### config.mk
export PLATFORM = ihp-sg13g2
export DESIGN_NAME = op_sequencer
export DESIGN_NICKNAME = d
export VERILOG_FILES = /design/src/rtl/op_sequencer.sv
export SDC_FILE = /design/constraint.sdc
export NUM_CORES = 1
export LEC_CHECK = 0
export BUFFER_PORTS_ARGS = -buffer_cell sg13g2_buf_2
export CAP_MARGIN = 20
export CORE_AREA = 25 25 201 204
export DETAILED_ROUTE_END_ITERATION = 6
export DIE_AREA = 0 0 226 229
export SYNTH_ARGS = -nofsm -noshare
export SYNTH_HDL_FRONTEND = slang
export SYNTH_SLANG_ARGS = --single-unit
### constraint.sdc
create_clock -name clk -period 7.2 [get_ports clk]
set_clock_uncertainty 0.15 [all_clocks]
set_input_delay 1.8 -clock clk [delete_from_list [all_inputs] [get_ports clk]]
set_output_delay 1.8 -clock clk [all_outputs]
set_load 0.02 [all_outputs]
### src/rtl/op_sequencer.sv
// op_sequencer: multi-cycle ALU sequencer. Reads two operands from an
// external register file, applies a shift to B, executes ADD/SUB/AND/NOT,
// writes the result back and reports {Z,N,V} status.
module op_sequencer #(
  parameter int W = 16
) (
  input  logic         clk,
  input  logic         resetn,
  input  logic         start,
  input  logic [2:0]   rn,
  input  logic [2:0]   rm,
  input  logic [2:0]   rd,
  input  logic [1:0]   op,
  input  logic [1:0]   shift,
  input  logic [W-1:0] rf_data,
  output logic [2:0]   readnum,
  output logic [2:0]   writenum,
  output logic         write,
  output logic [W-1:0] data_in,
  output logic         busy,
  output logic         done,
  output logic [2:0]   status
);

  localparam logic [2:0] IDLE = 3'd0;
  localparam logic [2:0] RD_A = 3'd1;
  localparam logic [2:0] RD_B = 3'd2;
  localparam logic [2:0] EXEC = 3'd3;
  localparam logic [2:0] WB   = 3'd4;
  localparam logic [2:0] DONE = 3'd5;

  logic [2:0]   state, next_state;
  logic [2:0]   rm_q, rd_q;
  logic [1:0]   op_q, shift_q;
  logic [W-1:0] a, b, c;
  logic [W-1:0] b_sh, sum, diff, result;
  logic [2:0]   flags;
  logic         v;

  // Fixed linear sequence; start is only looked at in IDLE.
  always_comb begin
    next_state = state;
    case (state)
      IDLE:    next_state = start ? RD_A : IDLE;
      RD_A:    next_state = RD_B;
      RD_B:    next_state = EXEC;
      EXEC:    next_state = WB;
      WB:      next_state = DONE;
      DONE:    next_state = IDLE;
      default: next_state = IDLE;
    endcase
  end

  // State register.
  always_ff @(posedge clk or negedge resetn) begin
    if (!resetn) state <= IDLE;
    else         state <= next_state;
  end

  // Shift B, compute the result and the {Z,N,V} flags.
  always_comb begin
    b_sh = b;
    case (shift_q)
      2'b01:   b_sh = {b[W-2:0], 1'b0};
      2'b10:   b_sh = {1'b0, b[W-1:1]};
      2'b11:   b_sh = {b[W-1], b[W-1:1]};
      default: b_sh = b;
    endcase
    sum    = a + b_sh;
    diff   = a - b_sh;
    result = '0;
    v      = 1'b0;
    case (op_q)
      2'b00: begin
        result = sum;
        v      = (a[W-1] == b_sh[W-1]) && (sum[W-1] != a[W-1]);
      end
      2'b01: begin
        result = diff;
        v      = (a[W-1] != b_sh[W-1]) && (diff[W-1] != a[W-1]);
      end
      2'b10:   result = a & b_sh;
      default: result = ~b_sh;
    endcase
    flags = {(result == '0), result[W-1], v};
  end

  // Datapath registers: captured fields, operands, result and status.
  // readnum is registered one edge ahead so it already holds rn in RD_A
  // and rm in RD_B, and simply holds otherwise.
  always_ff @(posedge clk or negedge resetn) begin
    if (!resetn) begin
      rm_q     <= '0;
      rd_q     <= '0;
      op_q     <= '0;
      shift_q  <= '0;
      readnum  <= '0;
      writenum <= '0;
      data_in  <= '0;
      a        <= '0;
      b        <= '0;
      c        <= '0;
      status   <= '0;
    end else begin
      case (state)
        IDLE: if (start) begin
          rm_q    <= rm;
          rd_q    <= rd;
          op_q    <= op;
          shift_q <= shift;
          readnum <= rn;
        end
        RD_A: begin
          a       <= rf_data;
          readnum <= rm_q;
        end
        RD_B: b <= rf_data;
        EXEC: begin
          c        <= result;
          data_in  <= result;
          writenum <= rd_q;
          status   <= flags;
        end
        default: ;
      endcase
    end
  end

  assign busy  = (state != IDLE);
  assign write = (state == WB);
  assign done  = (state == DONE);

endmodule
# --- Word-level counts from Yosys, hierarchy flattened ---
# Cells that the tools add are included.
word_totals:
  output_inout_bits: 28
  word_cells: 46
  reg_bits: 70
op_classes:
  reduce_logical: 9
  n_bitwise: 2
  n_addsub: 2
  eq_ne: 15
  muxes: 7
ops:
  columns: ["cell", "count"]
  rows:
  - ["16-bit one-hot mux with 3 select lines", 2]
  - ["16-bit adder", 1]
  - ["16-bit AND", 1]
  - ["16-bit zero test", 1]
  - ["16-bit NOT", 1]
  - ["16-bit subtractor", 1]
  - ["3-bit one-hot mux with 5 select lines", 1]
  - ["2-bit equality test, second input constant", 3]
  - ["3-bit by 2-bit equality test with 1-bit output, second input constant", 2]
  - ["3-bit equality test, second input constant", 2]
  - ["3-bit one-hot mux with 2 select lines", 1]
  - ["2-bit by 1-bit equality test with 1-bit output, second input constant", 2]
  - ["2-bit AND reduction", 2]
  - ["3-bit by 1-bit equality test with 1-bit output, second input constant", 1]
  - ["3-bit zero test", 1]
  - ["3-bit 2-to-1 mux", 1]
  - ["1-bit != test", 3]
  - ["3-bit nonzero test", 1]
  - ["1-bit logical AND", 2]
  - ["2-bit zero test", 1]
  - ["2-bit != test, second input constant", 1]
  - ["1-bit one-hot mux with 2 select lines", 1]
  - ["2-bit nonzero test", 1]
  - ["1-bit equality test", 1]
  - ["1-bit 2-to-1 mux", 1]

# --- Depth between registers and ports, before layout ---
# Gate-level depths: netlist of the first run.
logic_depth:
  ltp_word: 6
  ltp_mapped: 19
  mapped_depth_nobuf: 14

# --- Worst setup path before layout of the first run ---
# OpenSTA, ideal clock, no wires.
synth_path:
  path_type: "reg2reg"
  from: "register shift_q[1]"
  to: "register status[2]"
  t_required_ps: 6924
  arrival_time_ps: 2491
  setup_time_ps: 126
  path_slack_ps: 4432
  path_stages_with_launch: 19
  cell_sequence: "dfrbpq_1 buf_16 mux2_1 a21o_1 a221oi_1 o21ai_1 buf_4 a221oi_1 o21ai_1 a221oi_1 buf_4 nor2_2 a221oi_1 buf_4 mux2_1 a221oi_1 nand3_1 or2_1 o21ai_1"
synth_via:
  elab_chain_cells: 5
  word_cells_on_any_way: 10
  cone_classes: "add/sub: 2; eq/ne: 3; mux: 2; bitwise: 2; reduce/logical: 1"
synth_lines:
  columns: ["element", "line", "rtl"]
  rows:
  - ["start, declared", "34", "logic [1:0] op_q, shift_q;"]
  - ["start signal, assigned", "110", "shift_q <= shift;"]
  - ["2-bit equality test / 2-bit by 1-bit equality test with 1-bit output (equally long branches)", "63", "case (shift_q)"]
  - ["16-bit one-hot mux with 3 select lines *", "63", null]
  - ["16-bit subtractor (tied with other cells)", "70", "diff = a - b_sh;"]
  - ["16-bit one-hot mux with 3 select lines *", "73", "case (op_q)"]
  - ["16-bit zero test *", "85", "flags = {(result == '0), result[W-1], v};"]
  - ["end signal, assigned", "122", "status <= flags;"]
  - ["end, declared", "22", "output logic [2:0] status"]
# Mark *: on every way between the ends. The rest lies on a longest branch, timed or not.
# A chain may end at the register's enable or synchronous reset.

# --- Final worst setup path of the first run ---
# Ends and elaborated chain as after synthesis.

==> flow_summary.toml, run 1 <==
[status]
status = "finished with violations"
violations = "fanout limit"

[critical_path]
cp-startpoint = "shift_q[1]"
cpPeakStageDelay_ns = 0.47
path_max_fanout = 8
path_common_cell = "a221oi_1"
required_ns = 7.23
path_cells = "buf_1 > buf_1 > inv_2 > buf_1 > and3_1 > a221oi_1 > o21ai_1 > a221oi_1 > o21ai_1 > a221oi_1 > nor2_2 > a221oi_1 > mux2_1 > a221oi_1 > nand3_1 > or2_1 > o21ai_1"
critPathCapture = "status[2]"
startpoint_type = "flop"
worstPathArrival_ns = 3.84
r2r_cells = 17
crit_buf_inv = 4
critPathKind = "flop to flop"
cp_slowest_cell = "a221oi_1"
cp-end-kind = "flop"
crit_family = "compound AO/OA/AOI/OAI gates"
r2r_slack_ns = 3.39
r2r-end = "status[2]"
cp_num_cells = 17
worstReg2RegStart = "shift_q[1]"

[synthesis]
syn_area_um2 = 10600
synthDistinctLibCells = 35
synth_nets = 793
synth_top_area_share_pct = 31.8
synth_ff_type = "dfrbpq_1"
yosysMostFrequentCell = "mux2_1"
yosys.area.top_type = "dfrbpq_1"
yosys-top-cells-count = "mux2_1, nand2_1, o21ai_1"
yosysWarnings = 1
synth.avg_cell_area_um2 = 14.0
ys_seq_area_share_pct = 31.8
synth-seq-cells = 69
synthCells = 761
synth.area.top_cells = "dfrbpq_1, mux2_1, o21ai_1"

[sta]
setup_slack_ns = 3.39
setup-violations-final = 0
min_period_ns = 3.81
hold_violations = 0
max_freq_ghz = 0.262
fin_tns_setup_ns = 0
relSlewSlack_pct = 78.4
maxSlewViolCount = 0
min_period_over_period_pct = 52.9
rsz0062_at_grt = "no"
drv_fanout = 1
worstMarginPinSlew_ns = 0.542

[die]
chipWidth_um = 226
start_util_pct = 34.9
die-area_um2 = 51800
io_pins = 60
die_h_um = 229
n_tap_cell = 0
coreArea_um2 = 30500
num_rows = 46

[detailed_routing]
ant_nets = 0
drt-initial-drc-count = 222
wl_metal3_um = 11000
via_count = 5417
drtPass1Iterations = 4
wire_per_inst_um = 25.4
drcViolationCount = 0
wl_metal2_um = 9860
post_drt_via_cell_ratio = 6.46
wl_metal4_um = 431
drt_wl_total_um = 21300

[placement]
dp_cells = 810
place_area_um2 = 11000
portBuffers = 59
place_congestion = 0.515
hpwl_um = 17100
pre_cts_slack_ns = 3.44

[finish]
antenna-diode-count = 0
nFillCells = 1952
area_growth_pct = 11.0
fin_nets = 861
drive_gt1_share_pct = 10.3
final_area_um2 = 11800
layout.cells.non_filler = 838

[grt]
grt_overflow = 0
grt_max_degree = 17
grt_pass1_wl_um = 33700
antenna_found_initial = 0
grt_util_all_layers_pct = 5.54
grt_pass1_vias = 5486

[clock_tree]
h-tree-depth = 4
cts_buffer_depth = 2
cts_made_buffers = 17
path_clk_slew_ns = 0.03
root_buffer = "buf_8"
postCtsSetupRepairBufs = 0
clkLatencyLatePin_ns = 0.30
clock-sinks = 69
hold_buffers = 0
cts_resized = 0
cts_tree = "done"

[hold_path]
hp-class = "flop to flop"

[job]
max_cap_violations = 0
==> worst min-delay path by stage <==
stage                     start          end  cells after the start  slack (ns)
floorplan               rd_q[0]      rd_q[0]                      1        0.15
global placement     data_in[2]   data_in[2]                      2        0.12
detailed placement  data_in[11]  data_in[11]                      2        0.13
CTS                 data_in[11]  data_in[11]                      2        0.13
global route          status[2]    status[2]                      2        0.14
finish              data_in[11]  data_in[11]                      2        0.13
==> area by class of cell <==
class,instances,area (um^2),area share [%]
Clock inverter,11,59.9,0.507
Inverter,28,156,1.32
Multi-Input combinational cell,587,6450,54.6
Clock buffer,17,749,6.34
Sequential cell,69,3380,28.6
Timing Repair Buffer,126,1020,8.65
==> routing by layer <==
| metal | GRT usage, % | part of all wire, % |
|---|---|---|
| Metal5 | 0 | 0.10 |
| Metal3 | 10.3 | 52 |
| Metal2 | 12.0 | 46 |
| Metal4 | 0.0171 | 2.0 |
==> cells in the final DEF (no fill, tap or decap), types with 28 or more instances in the layout <==
master | Yosys | layout
mux2_1 | 83 | 83
buf_2 | 7 | 59
nand2_1 | 77 | 77
a21oi_1 | 52 | 52
dfrbpq_1 | 69 | 69
inv_1 | 26 | 37
a221oi_1 | 28 | 28
o21ai_1 | 73 | 73
buf_1 | 63 | 67
nor3_1 | 28 | 28
nor2_1 | 55 | 55
==> worst min-delay path, delay by kind of cell (launching register included) <==
kind / cells / cell delay, ns
and+or+nand+nor: 1 / 0.03
DFF: 1 / 0.17
AOI/OAI and AO/OA: 1 / 0.04
==> stage by stage <==
stage                     hold WS (ns)  utilization (%)
after detailed placement         0.126             36.1
after floorplan                  0.149                -
after global placement           0.121             36.1
after global routing             0.145             38.8
after CTS                        0.134             38.8
final                            0.128             38.8
==> state kept, by name, summed over array words and instances (netlist names) <==
register  count
a            16
b            16
data_in      15
op_q          2
rd_q          3
readnum       3
rm_q          3
shift_q       2
state         3
status        3
writenum      3
==> cells by family after synthesis <==
group	after synthesis	share of synthesized area, %
AO/OA/AOI/OAI	196	19.3
AND/OR/NAND/NOR	288	23.7
buffers and inverters	105	7.69
multiplexers	86	15.2
XOR/XNOR	17	2.32
flip-flops	69	31.8
Power of run 1 is not shown: default switching activity piles up to over one toggle a cycle in this logic, so the estimate is an artifact.
==> run 2: changes to the inputs <==
==> constraint.sdc (replaced) <==
create_clock -name clk -period 3.5 [get_ports clk]
set_clock_uncertainty 0.15 [all_clocks]
set_input_delay 0.875 -clock clk [delete_from_list [all_inputs] [get_ports clk]]
set_output_delay 0.875 -clock clk [all_outputs]
set_load 0.02 [all_outputs]
==> run 2 against run 1 <==
Compared with the run above: worst hold slack hardly changed; global-route usage is 0.36 points higher; die area stayed put; critical endpoint unchanged; the run still ends with fanout limit unresolved; utilization is 0.21 points higher; sequential share of layout area is 0.16 points lower.
==> flow_summary.toml, run 2 (synthesis gave the netlist of run 1 again) <==
[grt]
grt_max_degree = 17
grt_pass1_vias = 5657
grt_overflow = 0
grt_util_all_layers_pct = 5.90
grt_pass1_wl_um = 35800
antenna_found_initial = 0

[detailed_routing]
drt-initial-drc-count = 294
via_count = 5591
ant_nets = 0
drcViolationCount = 0
drtPass1Iterations = 5
drt_wl_total_um = 22500
wire_per_inst_um = 26.6
post_drt_via_cell_ratio = 6.61

[critical_path]
r2r_slack_ns = 0.24
r2r_cells = 15
path_max_fanout = 8
worstReg2RegStart = "shift_q[0]"
cp-startpoint = "shift_q[0]"
required_ns = 3.53
worstPathArrival_ns = 3.30
cp-end-kind = "flop"
startpoint_type = "flop"
critPathKind = "flop to flop"
critPathCapture = "status[2]"
r2r-end = "status[2]"

[finish]
nFillCells = 1929
layout.cells.non_filler = 846
drive_gt1_share_pct = 10.4
reg_top3 = "a: 16 flops, b: 16 flops, data_in: 15 flops"
area_growth_pct = 11.6
final_common_cell = "mux2_1"
fin_nets = 869
antenna-diode-count = 0
mostFrequentLayoutCells = "mux2_1, nand2_1, buf_1"

[die]
coreArea_um2 = 30500
n_tap_cell = 0
die_h_um = 229
die-area_um2 = 51800
chipWidth_um = 226
num_rows = 46
start_util_pct = 34.9
io_pins = 60

[clock_tree]
clkLatencyLatePin_ns = 0.30
h-tree-depth = 4
path_clk_slew_ns = 0.03
cts_tree = "done"
cts_buffer_depth = 2
root_buffer = "buf_8"
clock-sinks = 69
cts_made_buffers = 17

[hold_path]
hp-class = "flop to flop"
holdPathStages = 2

[status]
status = "finished with violations"
violations = "fanout limit"

[sta]
drv_fanout = 1
fin_tns_setup_ns = 0
setup-violations-final = 0
worstMarginPinSlew_ns = 0.569
hold_violations = 0
relSlewSlack_pct = 77.3
max_freq_ghz = 0.306
rsz0062_at_grt = "no"
min_period_ns = 3.26
min_period_over_period_pct = 93.2
whs_ns = 0.128
maxSlewViolCount = 0

[placement]
portBuffers = 59
hpwl_um = 17900
dp_cells = 816
place_congestion = 0.515

[job]
max_cap_violations = 0
-- run 2: changes by cell type in the layout (fill, tap and decap cells not counted) --
| cell | previous run | this run |
|---|---|---|
| a21oi_1 | 52 | 51 |
| a21oi_2 | 3 | 4 |
| buf_1 | 67 | 74 |
| buf_2 | 59 | 60 |
-- run 2: final cells by class --
class	instances	area [um^2]	area share [%]
Multi-Input combinational cell	587	6450	54.3
Clock buffer	17	749	6.31
Inverter	28	156	1.31
Clock inverter	11	59.9	0.504
Sequential cell	69	3380	28.5
Timing Repair Buffer	134	1080	9.10
-- run 2: repair_timing --
action | in CTS | in global routing
resized for setup | 0 | 1
setup buffers | 0 | 2
endpoints found under the setup margin | 0 | 1
hold buffers | 0 | 0
-- run 2: critical path: stages, from the launching register on --
cell and delay [ns]:
dfrbpq_1 0.27, mux2_1 0.22, a21oi_2 0.19, nand2_2 0.11, a221oi_1 0.36, a221oi_1 0.19, buf_1 0.13, nor4_1 0.24
nor4_2 0.12, a221oi_1 0.36, a21oi_2 0.15, nor2_2 0.15, mux2_1 0.19, or4_1 0.17, or2_1 0.11, o21ai_1 0.07
-- run 2: per-layer routing --
| layer | global-route usage [%] | up-vias | routed length [um] | part of all wire (%) |
|---|---|---|---|---|
| Metal1 | - | 2916 | - | - |
| Metal2 | 13.0 | 2537 | 10500 | 46 |
| Metal3 | 10.8 | 133 | 11500 | 51 |
| Metal4 | 0 | 5 | 552 | 2.5 |
| Metal5 | 0 | - | 23 | 0.10 |
-- run 2: worst min path at each step --
stage	from	end	slack, ns
final	data_in[6]	data_in[6]	0.13
after floorplan	rd_q[0]	rd_q[0]	0.15
after global routing	data_in[3]	data_in[3]	0.15
after global placement	data_in[2]	data_in[2]	0.12
after detailed placement	data_in[6]	data_in[6]	0.13
after CTS	data_in[10]	data_in[10]	0.13
-- run 2: through the flow --
stage / setup WS [ns] / utilization (%) / cell area (um^2)
after floorplan: 0.732 / - / 10600
after global placement: 0.319 / 36.3 / 11000
after detailed placement: 0.233 / 36.3 / 11000
after CTS: 0.212 / 38.9 / 11900
after global routing: 0.0329 / 39.0 / 11900
final: 0.237 / 39.0 / 11900
Power of run 2 is left out for the same reason.
==> run 3: changes to the inputs <==
--- a/config.mk
+++ b/config.mk
@@ -5,11 +5,12 @@
 export SDC_FILE = /design/constraint.sdc
 export NUM_CORES = 1
 export LEC_CHECK = 0
+export ABC_AREA = 1
 export BUFFER_PORTS_ARGS = -buffer_cell sg13g2_buf_2
 export CAP_MARGIN = 20
-export CORE_AREA = 25 25 201 204
+export CORE_AREA = 25 25 177 180
 export DETAILED_ROUTE_END_ITERATION = 6
-export DIE_AREA = 0 0 226 229
+export DIE_AREA = 0 0 202 205
 export SYNTH_ARGS = -nofsm -noshare
 export SYNTH_HDL_FRONTEND = slang
 export SYNTH_SLANG_ARGS = --single-unit
==> run 3 against run 2 <==
Compared with the run above: the flow still finishes with violations (fanout limit); count of clock-buffer cells in the layout did not move; design area fell by 22%; non-clock buffer count fell by 41; worst setup slack improved by 0.32 ns.
==> flow_summary.toml, run 3 <==
[grt]
antenna_found_initial = 0
grt_pass1_vias = 4070
grt_max_degree = 17
grt_pass1_wl_um = 26700
grt.metal3_usage_pct = 8.26
grt_util_all_layers_pct = 5.58
grt_busiest_layer = "Metal2"
grt_use_metal2_pct = 14.7
grt_overflow = 0
grt.metal4_usage_pct = 0.159

[die]
die-area_um2 = 41400
die_h_um = 205
chipWidth_um = 202
num_rows = 40
n_tap_cell = 0
coreArea_um2 = 22900
start_util_pct = 34.6
io_pins = 60

[status]
violations = "fanout limit"
status = "finished with violations"

[sta]
maxSlewViolCount = 0
setup-violations-final = 0
relSlewSlack_pct = 85.8
min_period_ns = 2.94
hold_violations = 0
worstMarginPinSlew_ns = 0.357
drv_fanout = 1
rsz0062_at_grt = "no"
max_freq_ghz = 0.340
fin_tns_setup_ns = 0
min_period_over_period_pct = 84.0

[job]
max_cap_violations = 0

[finish]
layout.cells.non_filler = 677
fin_nets = 700
area_growth_pct = 17.6
antenna-diode-count = 0
reg_top3 = "a: 16 flops, b: 16 flops, data_in: 15 flops"
final_common_cell = "nand2_1"
drive_gt1_share_pct = 16.5
mostFrequentLayoutCells = "nand2_1, inv_1, dfrbpq_1"

[clock_tree]
cts_tree = "done"
cts_made_buffers = 17
path_clk_slew_ns = 0.03
cts_buffer_depth = 2
hold_buffers = 0
clock-sinks = 69
clkLatencyLatePin_ns = 0.30
root_buffer = "buf_8"
postCtsSetupRepairBufs = 0
h-tree-depth = 4
cts_resized = 0

[detailed_routing]
via_count = 3993
drtPass1Iterations = 4
wl_metal3_um = 6850
drt-initial-drc-count = 251
wl_metal4_um = 582
post_drt_via_cell_ratio = 5.90
drcViolationCount = 0
wire_per_inst_um = 24.6
ant_nets = 0
drt_wl_total_um = 16700
wl_metal2_um = 9250

[critical_path]
required_ns = 3.53
path_common_cell = "nand2_2"
cp_slowest_cell = "nor2_2"
critPathKind = "flop to flop"
crit_buf_inv = 3
r2r_cells = 29
cp_num_cells = 29
cpPeakStageDelay_ns = 0.18
startpoint_type = "flop"
worstPathArrival_ns = 2.97
cp-end-kind = "flop"
crit_family = "simple AND/OR/NAND/NOR gates"
path_max_fanout = 8

[synthesis]
synth_top_area_share_pct = 42.7
yosysMostFrequentCell = "nand2_1"
synth_ff_type = "dfrbpq_1"
syn_area_um2 = 7910
synth.avg_cell_area_um2 = 13.7
synth.area.top_cells = "dfrbpq_1, nand2_1, mux2_1"
synth-seq-cells = 69
yosysWarnings = 1
yosys-top-cells-count = "nand2_1, inv_1, dfrbpq_1"
synth_nets = 608
yosys.area.top_type = "dfrbpq_1"
synthDistinctLibCells = 28
ys_seq_area_share_pct = 42.7
synthCells = 576

[placement]
place_congestion = 0.488
dp_cells = 649
portBuffers = 59
hpwl_um = 13600

[hold_path]
holdPathStages = 2
hp-class = "flop to flop"
## run 3: cell count changes in the layout (fill, tap and decap cells not counted), moves of 28 or more
cell     change
o21ai_1     -34
inv_1       +55
buf_1       -40
nand2_2     +28
mux2_1      -52
## run 3: kinds of logic (layout without fill, tap and decap cells)
kind of cell	after synthesis	count (layout)	share of synthesized area, %
AND/OR/NAND/NOR	272	272	28.8
buffers and inverters	104	205	8.32
AO/OA/AOI/OAI	94	94	12.0
flip-flops	69	69	42.7
multiplexers	31	31	7.11
XOR/XNOR	6	6	1.10
## run 3: metal layers
metal / up-vias / share of wire [%]
Metal1: 2133 / -
Metal5: - / 0
Metal2: 1765 / 55
Metal4: 0 / 3.5
Metal3: 95 / 41
## run 3: metrics by stage
| stage | utilization [%] | area (um^2) | hold slack [ns] | setup slack, ns |
|---|---|---|---|---|
| final | 40.7 | 9310 | 0.152 | 0.561 |
| after global routing | 40.7 | 9310 | 0.172 | 0.227 |
| after CTS | 40.7 | 9310 | 0.156 | 0.588 |
| after detailed placement | 37.2 | 8500 | 0.146 | 0.625 |
| after global placement | 37.2 | 8500 | 0.136 | 0.719 |
| after floorplan | - | 7910 | 0.129 | 1.04 |
## run 3: final timing paths
path                             from         end  slack, ns
setup / recovery           shift_q[1]   status[1]       0.56
hold / removal             data_in[0]  data_in[0]       0.15
setup reg to reg           shift_q[1]   status[1]       0.56
hold reg to reg            data_in[0]  data_in[0]       0.15
max in group asynchronous      resetn   status[1]       1.82
min in group asynchronous      resetn        a[3]       0.68
## run 3: worst reg2reg max path: cells and delay by family, from the launching register on
family | cells | stage delay (ns)
and+or+nand+nor | 23 | 1.79
buffers and inverters | 3 | 0.26
AOI/OAI and AO/OA | 2 | 0.26
xor gates and xnor gates | 1 | 0.17
DFF | 1 | 0.17
## run 3: final cells by class
| cell class | instances | area, um^2 |
|---|---|---|
| Fill cell | 1444 | 13600 |
| Multi-Input combinational cell | 403 | 3880 |
| Clock buffer | 17 | 749 |
| Sequential cell | 69 | 3380 |
| Timing Repair Buffer | 93 | 782 |
| Inverter | 84 | 463 |
| Clock inverter | 11 | 59.9 |
Power of run 3 is left out for the same reason.
